## src/rtl/mux_arb_pkg.sv

```systemverilog
// Shared types for the 4:1 round-robin arbiter/sequencer.
// Latency: n/a (types only). Backpressure: n/a.
// Lock types are used only when MUX_ARB_PKT_LOCK_EN is defined.
package mux_arb_pkg;

    localparam int SEL_BITS = 2;
    localparam int NUM_REQ  = 1 << SEL_BITS;

    typedef logic [SEL_BITS-1:0] sel_t;

    typedef enum logic {
        IDLE   = 1'b0,
        LOCKED = 1'b1
    } lock_state_t;

    function automatic sel_t sel_next(input sel_t s);
        return s + sel_t'(1);
    endfunction

endpackage

```

## src/rtl/rr_pick4.sv

```systemverilog
// Rotate-priority picker: first valid requester at or after ptr wins.
// Latency: combinational. Backpressure: none, pure function of valid/ptr.
// Lowest rotation offset has highest priority; no valid means grant_valid=0.
module rr_pick4
    import mux_arb_pkg::*;
(
    input  logic [3:0] valid,
    input  logic [1:0] ptr,
    output logic       grant_valid,
    output logic [1:0] grant
);

    logic [1:0] idx;

    // Walk from the farthest offset down so the nearest valid one is kept last.
    always_comb begin
        grant_valid = 1'b0;
        grant       = ptr;
        idx         = ptr;
        for (int k = NUM_REQ - 1; k >= 0; k--) begin
            idx = ptr + 2'(k);
            if (valid[idx]) begin
                grant_valid = 1'b1;
                grant       = idx;
            end
        end
    end

endmodule

```

## src/rtl/mux_arb_4to1.sv

```systemverilog
// Round-robin 4:1 arbiter feeding one registered output stage; MUX_ARB_PKT_LOCK_EN adds packet lock.
// Latency: 1 cycle from input transfer to out_valid; one word per cycle when out_ready=1.
// Backpressure: inputs accepted only when the output register is empty or being drained.
module mux_arb_4to1
    import mux_arb_pkg::*;
#(
    parameter int WIDTH     = 16,
    parameter int SEL_WIDTH = 2   // only 2 is supported
) (
    input  logic                 clk,
    input  logic                 rst,
    input  logic [3:0]           in_valid,
    input  logic [WIDTH-1:0]     in_data0,
    input  logic [WIDTH-1:0]     in_data1,
    input  logic [WIDTH-1:0]     in_data2,
    input  logic [WIDTH-1:0]     in_data3,
    input  logic [3:0]           in_last,
    output logic [3:0]           in_ready,
    output logic                 out_valid,
    output logic [WIDTH-1:0]     out_data,
    output logic [SEL_WIDTH-1:0] out_sel,
    input  logic                 out_ready
);

    sel_t             ptr;
    logic             load_en;
    logic [3:0]       pick_valid;
    logic             grant_valid;
    sel_t             grant;
    logic             xfer;
    logic             ptr_adv;
    logic [WIDTH-1:0] sel_data;

    assign load_en = !out_valid || out_ready;

`ifdef MUX_ARB_PKT_LOCK_EN
    lock_state_t state_q, state_d;
    sel_t        lock_id_q, lock_id_d;

    // While locked only the owning requester may be picked; gaps grant nobody.
    always_comb begin
        pick_valid = in_valid;
        if (state_q == LOCKED) begin
            pick_valid = in_valid & (4'b0001 << lock_id_q);
        end
    end

    // Pointer moves only when a packet completes (single beat or closing beat).
    assign ptr_adv = in_last[grant];

    always_ff @(posedge clk or posedge rst) begin
        if (rst) begin
            state_q   <= IDLE;
            lock_id_q <= '0;
        end else begin
            state_q   <= state_d;
            lock_id_q <= lock_id_d;
        end
    end

    always_comb begin
        state_d   = state_q;
        lock_id_d = lock_id_q;
        case (state_q)
            IDLE: begin
                if (xfer && !in_last[grant]) begin
                    state_d   = LOCKED;
                    lock_id_d = grant;
                end
            end
            LOCKED: begin
                if (xfer && in_last[grant]) begin
                    state_d = IDLE;
                end
            end
            default: state_d = IDLE;
        endcase
    end
`else
    logic unused_last;

    assign pick_valid  = in_valid;
    assign ptr_adv     = 1'b1;
    assign unused_last = ^in_last;
`endif

    rr_pick4 u_pick (
        .valid       (pick_valid),
        .ptr         (ptr),
        .grant_valid (grant_valid),
        .grant       (grant)
    );

    assign xfer = load_en && grant_valid;

    always_comb begin
        in_ready = 4'b0000;
        if (xfer && !rst) begin
            in_ready = 4'b0001 << grant;
        end
    end

    always_comb begin
        case (grant)
            2'd0:    sel_data = in_data0;
            2'd1:    sel_data = in_data1;
            2'd2:    sel_data = in_data2;
            default: sel_data = in_data3;
        endcase
    end

    always_ff @(posedge clk or posedge rst) begin
        if (rst) begin
            out_valid <= 1'b0;
            out_data  <= '0;
            out_sel   <= '0;
            ptr       <= '0;
        end else if (load_en) begin
            if (grant_valid) begin
                out_valid <= 1'b1;
                out_data  <= sel_data;
                out_sel   <= SEL_WIDTH'(grant);
                if (ptr_adv) begin
                    ptr <= sel_next(grant);
                end
            end else begin
                out_valid <= 1'b0;
            end
        end
    end

endmodule

```

## config.mk

```make
export PLATFORM = ihp-sg13g2
export DESIGN_NAME = mux_arb_4to1
export DESIGN_NICKNAME = d
export VERILOG_FILES = /design/src/rtl/mux_arb_pkg.sv /design/src/rtl/rr_pick4.sv /design/src/rtl/mux_arb_4to1.sv
export SDC_FILE = /design/constraint.sdc
export NUM_CORES = 1
export LEC_CHECK = 0
export BUFFER_PORTS_ARGS = -buffer_cell sg13g2_buf_2
export CORE_UTILIZATION = 23
export DETAILED_ROUTE_END_ITERATION = 7
export HOLD_SLACK_MARGIN = 0.12
export PLACE_DENSITY = 0.52
export SLEW_MARGIN = 10
export SYNTH_ARGS = -nofsm -noshare
export SYNTH_HDL_FRONTEND = slang
export SYNTH_SLANG_ARGS = --single-unit
```

## constraint.sdc

```tcl
create_clock -name clk -period 1.3 [get_ports clk]
set_clock_uncertainty 0.05 [all_clocks]
set_input_delay 0.195 -clock clk [delete_from_list [all_inputs] [get_ports clk]]
set_output_delay 0.195 -clock clk [all_outputs]
set_load 0.01 [all_outputs]
```

Word level (Yosys, flattened, before mapping). Cells that the tools add are included.

Register bits after elaboration: 21. Word-level logic and storage cells: 41.

Add/subtract/negate cells: 4. Magnitude comparators: 4. Eq/ne operators: 2. Shift-type cells: 1. Mux-type cells: 19. Reductions and logical operators: 7.

Operator list (number): $pmux W16 S3 (1); $lt A2 B3 Y1 const B (4); $mux W1 (9); $bmux W1 S2 (4); $mux W2 (4); $add A2 B1 Y2 const B (2); $add A2 B2 Y2 const B (2); $mux W4 (1); $shl A1 B2 Y4 const A (1); $eq A2 B1 Y1 const B (1); $eq A2 B2 Y1 const B (1); $logic_and A1 B1 Y1 (2); $logic_not A1 Y1 (2); $logic_not A2 Y1 (1); $reduce_and A2 Y1 (1); $logic_or A1 B1 Y1 (1).

Logic depth before layout (Yosys ltp). Gate-level depths: netlist (run 1).

Depth after elaboration: 10. Depth in mapped cells: 7.

Hierarchy. From an unflattened synthesis (run 1), not the netlist that was laid out.

Cells, all modules: 92. Area total of the unflattened synthesis: 2440.4 µm².

Modules (own cells, without submodules): mux_arb_4to1 (times used 1, cells each 75, area each 2280.7 µm²); rr_pick4 (times used 1, cells each 17, area each 159.7 µm²).

Worst setup path before layout (run 1). No wires, ideal clock.

Kind: flip-flop to output port. Start: reg ptr[1]. End: out in_ready[1]. Arrival time: 0.948 ns. Required time: 1.055 ns. Setup slack: 0.107 ns. Stages on the path, launching flop included: 7. Path buffers: 1. Cells stage by stage: dfrbpq_1 > nand2b_1 > a21oi_1 > a21oi_2 > buf_8 > nand2_1 > nor4_1.

Cells in the longest elaborated chain, start to end: 10. Elaborated cells between the ends (all ways): 23. Classes of those cells: add/sub: 3; shift: 1; mux: 17; reduce/logical: 2.

RTL lines: start, declared (RTL line mux_arb_4to1.sv:25) `sel_t ptr;`; start signal, assigned (RTL line mux_arb_4to1.sv:124) `ptr <= sel_next(grant);`; $add A2 B2 Y2 (RTL line rr_pick4.sv:21) `idx = ptr + 2'(k);`; $bmux W1 S2 (RTL line rr_pick4.sv:22) `if (valid[idx]) begin`; $mux W1 (implied by the code) (RTL line rr_pick4.sv:22); $mux W1 (4 in series) (RTL line rr_pick4.sv:22); $logic_and A1 B1 Y1 (RTL line mux_arb_4to1.sv:94) `assign xfer = load_en && grant_valid;`; $logic_and A1 B1 Y1 (RTL line mux_arb_4to1.sv:98) `if (xfer && !rst) begin`; $mux W4 (*) (RTL line mux_arb_4to1.sv:98); end, declared (RTL line mux_arb_4to1.sv:18) `output logic [3:0] in_ready,`.

Mark *: on every way between the ends. The rest lies on a longest branch, timed or not. The select of a mux whose other input is x is not followed.

Final worst setup path (run 1).
Start: reg ptr[0]. End: out in_ready[0].

The elaborated chain is that of the path after synthesis.

==> metrics, run 1 <==
Cells after DPL 334; CP bufs+invs 2; gr usage total 0.0564; WL/cell 28.2 µm; worst-path cell chain nand2b_2, o21ai_1, a221oi_1, buf_2, nor4_2, buf_2; Avg Vias per Cell 6.06; CP arrival 1.09 ns; min setup slack post-route -0.0385 ns; overall power around 0.0036 W; slowest CP cell a221oi_1; RSZ-0062 raised after global routing yes; initial antenna violation count 0; gr ovfl total 0; die width 154 µm; total core area about 14000 µm²; Remaining DRCs 0; setup_tns -0.0743 ns; Mapped Nets 294; share of cells above drive strength 1 0.434; IO Pins 98; WS Path Type flop to output pin; initial core utilization 0.235; Critical Path RT 1.05 ns; Slew Limit Fails 0; non-filler cells in the finished layout 362; Die ar. 23800 µm²; total CTS buffers 5; final hold vios 0; max frequency 0.747 GHz; antenna cells 0; CTS sink cnt 21; final net count 436; status finished, violations left; final-report setup violation count 2; critical-path maximum fanout 3; fin crit period ~1.3 ns; top cells by area, synth dfrbpq_1 31%, nand3_1 13%, o21ai_1 10%; leak pwr 600 nW; post-synth top area share 0.314; htree depth 2; Synth Cell Area between 3000 and 4000 µm²; std cell rows 31; crit end category output pin; failing checks negative setup slack; cell taking the most area after synthesis dfrbpq_1; gpl congestion 0.564; CTS tree built; clock buffer depth 2; largest net degree at the start of global routing 9; startpoint types flop; YS warnings 1; Worst-path clk slew 0.04 ns; r2r startpoint ptr[0]; Worst-Margin Slew 0.252 ns; Max Cap Viol 0; tapcells inserted 0; Max stage delay on crit path 0.22 ns; register area share after synthesis 0.314; CP startpoint ptr[0]; vias post-DR 2193; family with the most delay on the worst path compound AO/OA/AOI/OAI gates; Port Buffers 93; Worst-Skew Late Latency around 0.19 ns; critical path's most frequent cell buf_2; worst slack, placed -0.0542 ns; flops & latches, synth 21; first-pass GRT wire length ~15000 µm; wire length on Metal2 4950 µm; vias in the first global route 2341; HP Class primary input to flop; antenna-violating nets left 0; Pre-Repair DR Iteration Count 4; Syn-to-layout area delta 46.9%; pwr dens about 750 nW/µm²; Avg Cell Area, Syn 15.0 µm²; Worst Min Path Start out_ready; Final HPWL DP between 8000 and 9000 µm; Final Util 0.345; Final Cycle Share 1.03; Die Height 154 µm; Metal4 WL 335 µm; Rel. slew slack 0.899; pins over their fanout limit 0; cts hold-fix bufs 0; drt total wl 10200 µm; Metal3 WL 4920 µm; Synth cell types 27; initial DRC count 100; Root Driver buf_4; synthesized instance count 219; Peak VDD IR a little under 5 mV
## cell usage in the layout (no fill, tap or decap), drive strengths merged
cell type | Yosys | routed
buf | 26 | 166
nand3 | 48 | 48
o21ai | 37 | 37
dfrbpq | 21 | 21
a221oi | 17 | 17
a21o | 17 | 17
mux2 | 16 | 16
inv | 5 | 8
nand2 | 6 | 6
nand2b | 5 | 5
nor4 | 4 | 4
nor2 | 4 | 4
a21oi | 4 | 4
or2 | 2 | 2
nor2b | 2 | 2
or3 | 1 | 1
nand3b | 1 | 1
and4 | 1 | 1
nand4 | 1 | 1
xnor2 | 1 | 1
## state kept, by name (all words and copies together) (netlist names)
register   cells
ptr            2
out_sel        2
out_valid      1
out_data      16
## cells by family after synthesis
group,Yosys count,share of synthesized area
buffers and inverters,31,0.123
AND/OR/NAND/NOR,75,0.213
multiplexers,16,0.0885
XOR/XNOR,1,0.00443
AO/OA/AOI/OAI,75,0.258
flip-flops,21,0.314
## routing by layer
metal	share of wire	vias to the layer above	global-route usage
Metal1	-	1125	-
Metal4	0.033	0	0
Metal2	0.48	993	0.125
Metal3	0.48	75	0.102
Metal5	0	-	0
## tightest hold or removal path, cell delays in order
cell	delay, ns
buf_2	0.05
nor2b_1	0.05
nand2b_1	0.08
## cells in the mapped netlist, drive strengths merged
cell and number:
and4 1, buf 26, a221oi 17, nand4 1, nor2b 2, inv 5
nand2b 5, nand2 6, mux2 16, or2 2, a21o 17, nor4 4
dfrbpq 21, nand3 48, nor2 4, o21ai 37, xnor2 1, nand3b 1
or3 1, a21oi 4
## stage by stage
stage	hold slack [ns]	instance area (µm²)
global placement	0.228	4320
detailed placement	0.231	4320
floorplan	0.238	3280
finish	0.165	4820
global route	0.166	4820
CTS	0.163	4600
## repair_timing
item,4_1_cts,5_1_grt
endpoints found under the setup margin,11,18
pin swaps,10,27
resized for setup,19,28
setup buffers,11,13
cloned,0,0
## area by class of cell
cell class	instances	area, µm²
clock inverter	3	16.3
multi-input combinational	167	1910
clock buffer	5	72.6
inverter	5	29.0
sequential	21	1030
timing repair buffer	161	1760
fill	956	9130
## worst paths after layout
path / endpoint / slack, ns / depth (start not counted)
worst max-delay path: in_ready[0] / -0.04 / 6
worst min-delay path: out_valid / 0.17 / 3
min in group asynchronous: ptr[1] / 0.36 / 2
max in group asynchronous: out_data[10] / 0.52 / 3
worst max register to register: out_data[10] / 0.02 / 8
worst min register to register: out_sel[1] / 0.24 / 2
## power breakdown
part | switching [W] | internal [W]
sequential | 0.0000977 | 0.00127
clock | 0.000157 | 0.000149
combinational | 0.000859 | 0.00107
(Power assumes the default switching activity.)
==> run 2, diff against run 1 <==
--- a/config.mk
+++ b/config.mk
@@ -9,8 +9,9 @@
 export CORE_UTILIZATION = 23
 export DETAILED_ROUTE_END_ITERATION = 7
 export HOLD_SLACK_MARGIN = 0.12
-export PLACE_DENSITY = 0.52
+export PLACE_DENSITY = 0.55
 export SLEW_MARGIN = 10
 export SYNTH_ARGS = -nofsm -noshare
 export SYNTH_HDL_FRONTEND = slang
+export SYNTH_HIERARCHICAL = 1
 export SYNTH_SLANG_ARGS = --single-unit
==> run 2 against run 1 <==
The flow still finishes with violations (negative setup slack); sequential power barely moved; global-route usage fell by 1.1 points; maximum frequency fell by 3.3%; cell count fell by 41%; largest power group unchanged.
==> metrics, run 2 <==
status finished, violations left; failing checks negative setup slack; Port Buffers 93; Multi-input gate area 1280 µm²; top cells by count, synth 21 x dfrbpq_1, 16 x mux2_1, 16 x mux4_1, 6 x nand2b_1; Cell Area, Placed 3400 µm²; critical-path maximum fanout 5; Die ar. roughly 19000 µm²; gr ovfl total 0; initial DRC count 40; drt total wl 6360 µm; gr usage total 0.0453; register area share after synthesis 0.422; largest net degree at the start of global routing 9; antenna-violating nets left 0; crit end category output pin; Psw 0.000836 W; initial antenna violation count 0; Worst-Skew Late Latency 0.19 ns; overall power between 0.003 and 0.004 W; Worst-path clk slew 0.04 ns; Final HPWL DP 5500 µm; Avg Cell Area, Syn roughly 27 µm²; Hold Worst Slack 0.164 ns; pins over their fanout limit 0; top-count cell post-synth dfrbpq_1; CP arrival 1.14 ns; cts hold-fix bufs 0; Mapped Nets 167; Int Power ~0.0026 W; die width 138 µm; Die Height ~140 µm; final hold vios 0; Final Cycle Share 1.06; top cells by area, synth dfrbpq_1 42%, mux4_1 25%, mux2_1 12%; WS Path Type flop to output pin; Switching Share 0.244; Syn-to-layout area delta 51.1%; std cell rows 26; clock buffer depth 2; pwr dens 929 nW/µm²; tapcells inserted 0; Logic pwr share 0.506; sequential power share 0.408; initial core utilization 0.242; synthesized instance count 92; Max Cap Viol 0; leak pwr between 400 and 500 nW; max FFs per register 16; Avg Vias per Cell about 5; post-synth top area share 0.422; CTS tree built; clock power share 0.086; post-route cell area 3690 µm²; gpl congestion 0.593; share of cells above drive strength 1 0.617; Largest Register out_data; Peak VDD IR around 3.7 mV; vias post-DR 1067; min setup slack post-route -0.0839 ns; Remaining DRCs 0; Synth cell types 22; Slew Limit Fails 0; vias in the first global route 1276; Synth Cell Area 2440 µm²; WL/cell 29.7 µm; YS warnings 4; total CTS buffers 5; Reg area between 1000 and 1500 µm²; max frequency about 0.72 GHz; startpoint types flop; Post-synth top flop dfrbpq_1; Root Driver buf_4; Cells after DPL 198; Critical Path RT 1.05 ns; IO Pins 98; Pre-Repair DR Iteration Count 2; Rel. slew slack 0.920; non-filler cells in the finished layout 214; top flop regs out_data: 16 flops, out_sel: 2 flops, ptr: 2 flops; CTS sink cnt 21; antenna cells 0; htree depth 2; most frequent cells in the layout 99 x buf_2, 19 x dfrbpq_1, 16 x mux4_1, 16 x mux2_1, 12 x buf_1; RSZ-0062 raised after global routing yes; Filler cells 644; final net count 288; total core area a little over 10000 µm²; cell taking the most area after synthesis dfrbpq_1; final-report setup violation count 14; worst slack, placed -0.0637 ns; flops & latches, synth 21; HP Class primary input to flop; Worst-Margin Slew 0.200 ns; first-pass GRT wire length 9230 µm; commonest non-fill, non-tap cell in the layout buf_2; fin crit period ~1.4 ns
run 2: cell count changes in the layout (fill, tap and decap cells not counted), sizes merged, moves of 3 or more:
cell	previous run	this run
a21oi	4	1
mux4	0	16
a21o	17	0
a221oi	17	1
o21ai	37	3
nand3	48	0
buf	166	126
mux2	16	20
run 2: cells by family (layout without fill, tap and decap cells):
family / Yosys count / count (layout) / synth area share
multiplexers: 36 / 36 / 0.401
flip-flops: 21 / 21 / 0.422
AND/OR/NAND/NOR: 19 / 19 / 0.0766
buffers and inverters: 10 / 132 / 0.0736
AO/OA/AOI/OAI: 5 / 5 / 0.0208
XOR/XNOR: 1 / 1 / 0.00595
run 2: layout make-up:
class | instances | share of cell area
sequential | 21 | 0.280
timing repair buffer | 121 | 0.338
multi-input combinational | 61 | 0.348
clock buffer | 5 | 0.0197
clock inverter | 3 | 0.00443
inverter | 3 | 0.00935
run 2: per-layer routing:
metal / track usage / wire, µm / vias to the layer above
Metal5: 0 / 0 / -
Metal4: 0 / 0 / 0
Metal3: 0.0852 / 3270 / 0
Metal2: 0.0967 / 3090 / 433
Metal1: - / - / 634
run 2: worst paths after layout:
kind                           start            to  slack (ns)  cells after the start
max                           ptr[1]   in_ready[0]       -0.08                      7
min                        out_ready     out_valid        0.16                      3
max reg2reg                   ptr[0]   out_data[1]       -0.08                      9
min reg2reg                out_valid     out_valid        0.26                      2
max in group asynchronous        rst  out_data[12]        0.62                      3
min in group asynchronous        rst   out_data[3]        0.38                      2
run 2: power by group through the flow:
stage | Clock, W | Combinational [W] | Sequential, W
2_1_floorplan | 0 | 0.000982 | 0.00145
3_3_place_gp | 0 | 0.00155 | 0.00141
3_5_place_dp | 0 | 0.00156 | 0.00142
4_1_cts | 0.000307 | 0.00166 | 0.00141
5_1_grt | 0.000328 | 0.00184 | 0.00144
6_report | 0.000296 | 0.00173 | 0.00140
run 2: critical path, cell delays in order, from the launching register on:
cell and delay, ns:
dfrbpq_2 0.19, or3_2 0.18, o21ai_1 0.05, o21ai_1 0.12
buf_8 0.11, buf_1 0.07, nor4_2 0.11, buf_2 0.12
run 2: timing repair:
action                                 in CTS  in global routing
setup endpoints to repair                   4                 20
pin swaps                                   5                  4
setup buffers                               5                  3
gates resized for setup                    16                  7
endpoints found under the hold margin       0                  0
run 2: through the flow:
stage,setup TNS (ns),utilization
after floorplan,0,-
after global placement,-0.958,0.337
after detailed placement,-0.843,0.337
after CTS,-0.368,0.358
after global routing,-1.76,0.365
final,-0.696,0.365
==> run 3, diff against run 2 <==
==> constraint.sdc (replaced) <==
create_clock -name clk -period 1.3 [get_ports clk]
set_clock_uncertainty 0.05 [all_clocks]
set_input_delay 0.39 -clock clk [delete_from_list [all_inputs] [get_ports clk]]
set_output_delay 0.39 -clock clk [all_outputs]
set_load 0.01 [all_outputs]
==> run 3 against run 2 <==
The flow still finishes with violations (negative setup slack); highest routed layer unchanged; cell count increased by 2.8%; critical endpoint is now in_ready[1]; largest power group unchanged; wire length increased by 2.0%; worst setup slack lost 0.23 ns.
==> metrics, run 3 (synthesized netlist as in run 2, its figures left out) <==
leak pwr roughly 420 nW; final-report setup violation count 22; Max Cap Viol 0; worst slack, placed -0.367 ns; Hold Worst Slack about 0.26 ns; Worst Min Path Start out_valid; vias in the first global route 1408; Slew Limit Fails 0; WS Path Type primary input to output pin; Metal4 Track Usage GR 0; critical-path maximum fanout 4; crit end category output pin; CTS sink cnt 21; Worst-Skew Late Latency 0.19 ns; total CTS buffers 5; Port Buffers 93; Largest Register out_data; r2r startpoint ptr[0]; Reg2Reg Depth 11; Avg Vias per Cell 5.10; Peak VDD IR 8.81 mV; Final HPWL DP 5410 µm; Rel. slew slack 0.926; Multi-input gate area 1270 µm²; fin crit period 1.62 ns; Filler cells 635; initial core utilization 0.242; antenna cells 0; gr ovfl total 0; clock buffer depth 2; failing checks negative setup slack; Worst-path clk slew 0.04 ns; CP bufs+invs 4; post-route cell area 3900 µm²; CTS tree built; slowest CP cell a221oi_1; die width about 140 µm; Reg area between 1000 and 1500 µm²; reg2reg setup slack -0.24 ns; WL/cell 29.5 µm; tapcells inserted 0; most frequent cells in the layout 98 x buf_2, 21 x dfrbpq_1, 16 x mux4_1, 16 x mux2_1, 13 x buf_1; gpl congestion about 0.6; Worst-Margin Slew 0.186 ns; CP arrival 1.18 ns; share of cells above drive strength 1 0.605; initial antenna violation count 0; Global Route Metal2 Usage 0.111; RSZ-0062 raised after global routing yes; Metal3 GRT Util 0.0825; antenna-violating nets left 0; first-pass GRT wire length roughly 10000 µm; max FFs per register 16; Critical Path RT 0.86 ns; initial DRC count between 50 and 60; Final Cycle Share 1.24; Pre-Repair DR Iteration Count 2; Syn-to-layout area delta 59.9%; WHS Endpoint out_valid; commonest non-fill, non-tap cell in the layout buf_2; Max stage delay on crit path 0.18 ns; IO Pins 98; htree depth 2; status finished, violations left; family with the most delay on the worst path buffers and inverters; final net count slightly below 300; vias post-DR 1122; RR Endpoint out_data[10]; gr busiest metal Metal2; gr usage total 0.0476; worst-path cell chain buf_16, nor2b_2, nand2b_1, a221oi_1, buf_8, inv_8, nor4_2, buf_2; Cell Area, Placed 3530 µm²; HP Class flop to flop; std cell rows 26; max frequency around 0.6 GHz; total core area 10100 µm²; top flop regs out_data: 16 flops, out_sel: 2 flops, ptr: 2 flops; Final Util 0.386; min setup slack post-route -0.317 ns; Hold Path Depth 2; startpoint types primary input; pins over their fanout limit 0; critical path depth 8; pwr dens around 920 nW/µm²; final hold vios 0; Remaining DRCs 0; largest net degree at the start of global routing 9; drt total wl 6490 µm; Die Height 138 µm; Die ar. between 15000 and 20000 µm²; Root Driver buf_4
-- run 3: final cells by class --
cell class / count / share of cell area
multi-input combinational: 61 / 0.325
inverter: 3 / 0.0107
clock buffer: 5 / 0.0186
timing repair buffer: 127 / 0.378
clock inverter: 3 / 0.00419
sequential: 21 / 0.264
-- run 3: stage by stage --
stage / total power [W] / instances / setup TNS [ns]
after floorplan: 0.00250 / 92 / -2.70
after global placement: 0.00305 / 205 / -6.82
after detailed placement: 0.00306 / 205 / -6.87
after CTS: 0.00364 / 220 / -5.97
after global routing: 0.00380 / 220 / -7.15
final: 0.00359 / 220 / -6.24
-- run 3: how the worst max path moves through the flow --
stage	start	to	slack (ns)
after floorplan	in_valid[2]	in_ready[1]	-0.25
after global placement	in_valid[2]	in_ready[3]	-0.37
after detailed placement	in_valid[2]	in_ready[1]	-0.37
after CTS	in_valid[2]	in_ready[1]	-0.32
after global routing	in_valid[2]	in_ready[1]	-0.36
final	in_valid[2]	in_ready[1]	-0.32
-- run 3: worst register-to-register path, stage delays in order, from the launching register on --
cell      delay, ns
dfrbpq_1       0.22
nor2b_2        0.04
nand2b_1       0.08
a221oi_1       0.18
buf_8          0.14
buf_1          0.09
buf_8          0.08
buf_8          0.07
buf_16         0.07
buf_16         0.07
mux4_1         0.22
mux2_1         0.11
-- run 3: metal layers --
metal	vias up	wire (µm)	share of wire
Metal1	645	-	-
Metal2	477	3350	0.52
Metal3	0	3140	0.48
Metal4	0	0	0
Metal5	-	0	0
-- run 3: timing repair --
action / 4_1_cts / 5_1_grt
endpoints found under the hold margin: 0 / 0
setup buffers: 7 / 1
gates resized for setup: 17 / 4
hold buffers: 0 / 0
gates cloned: 0 / 0
pin swaps: 6 / 2
endpoints found under the setup margin: 20 / 23
-- run 3: report_power, final --
part	internal, W	switching, W	total [W]
clock network	0.000149	0.000147	0.000296
registers	0.00129	0.000105	0.00139
logic	0.00129	0.000609	0.00190
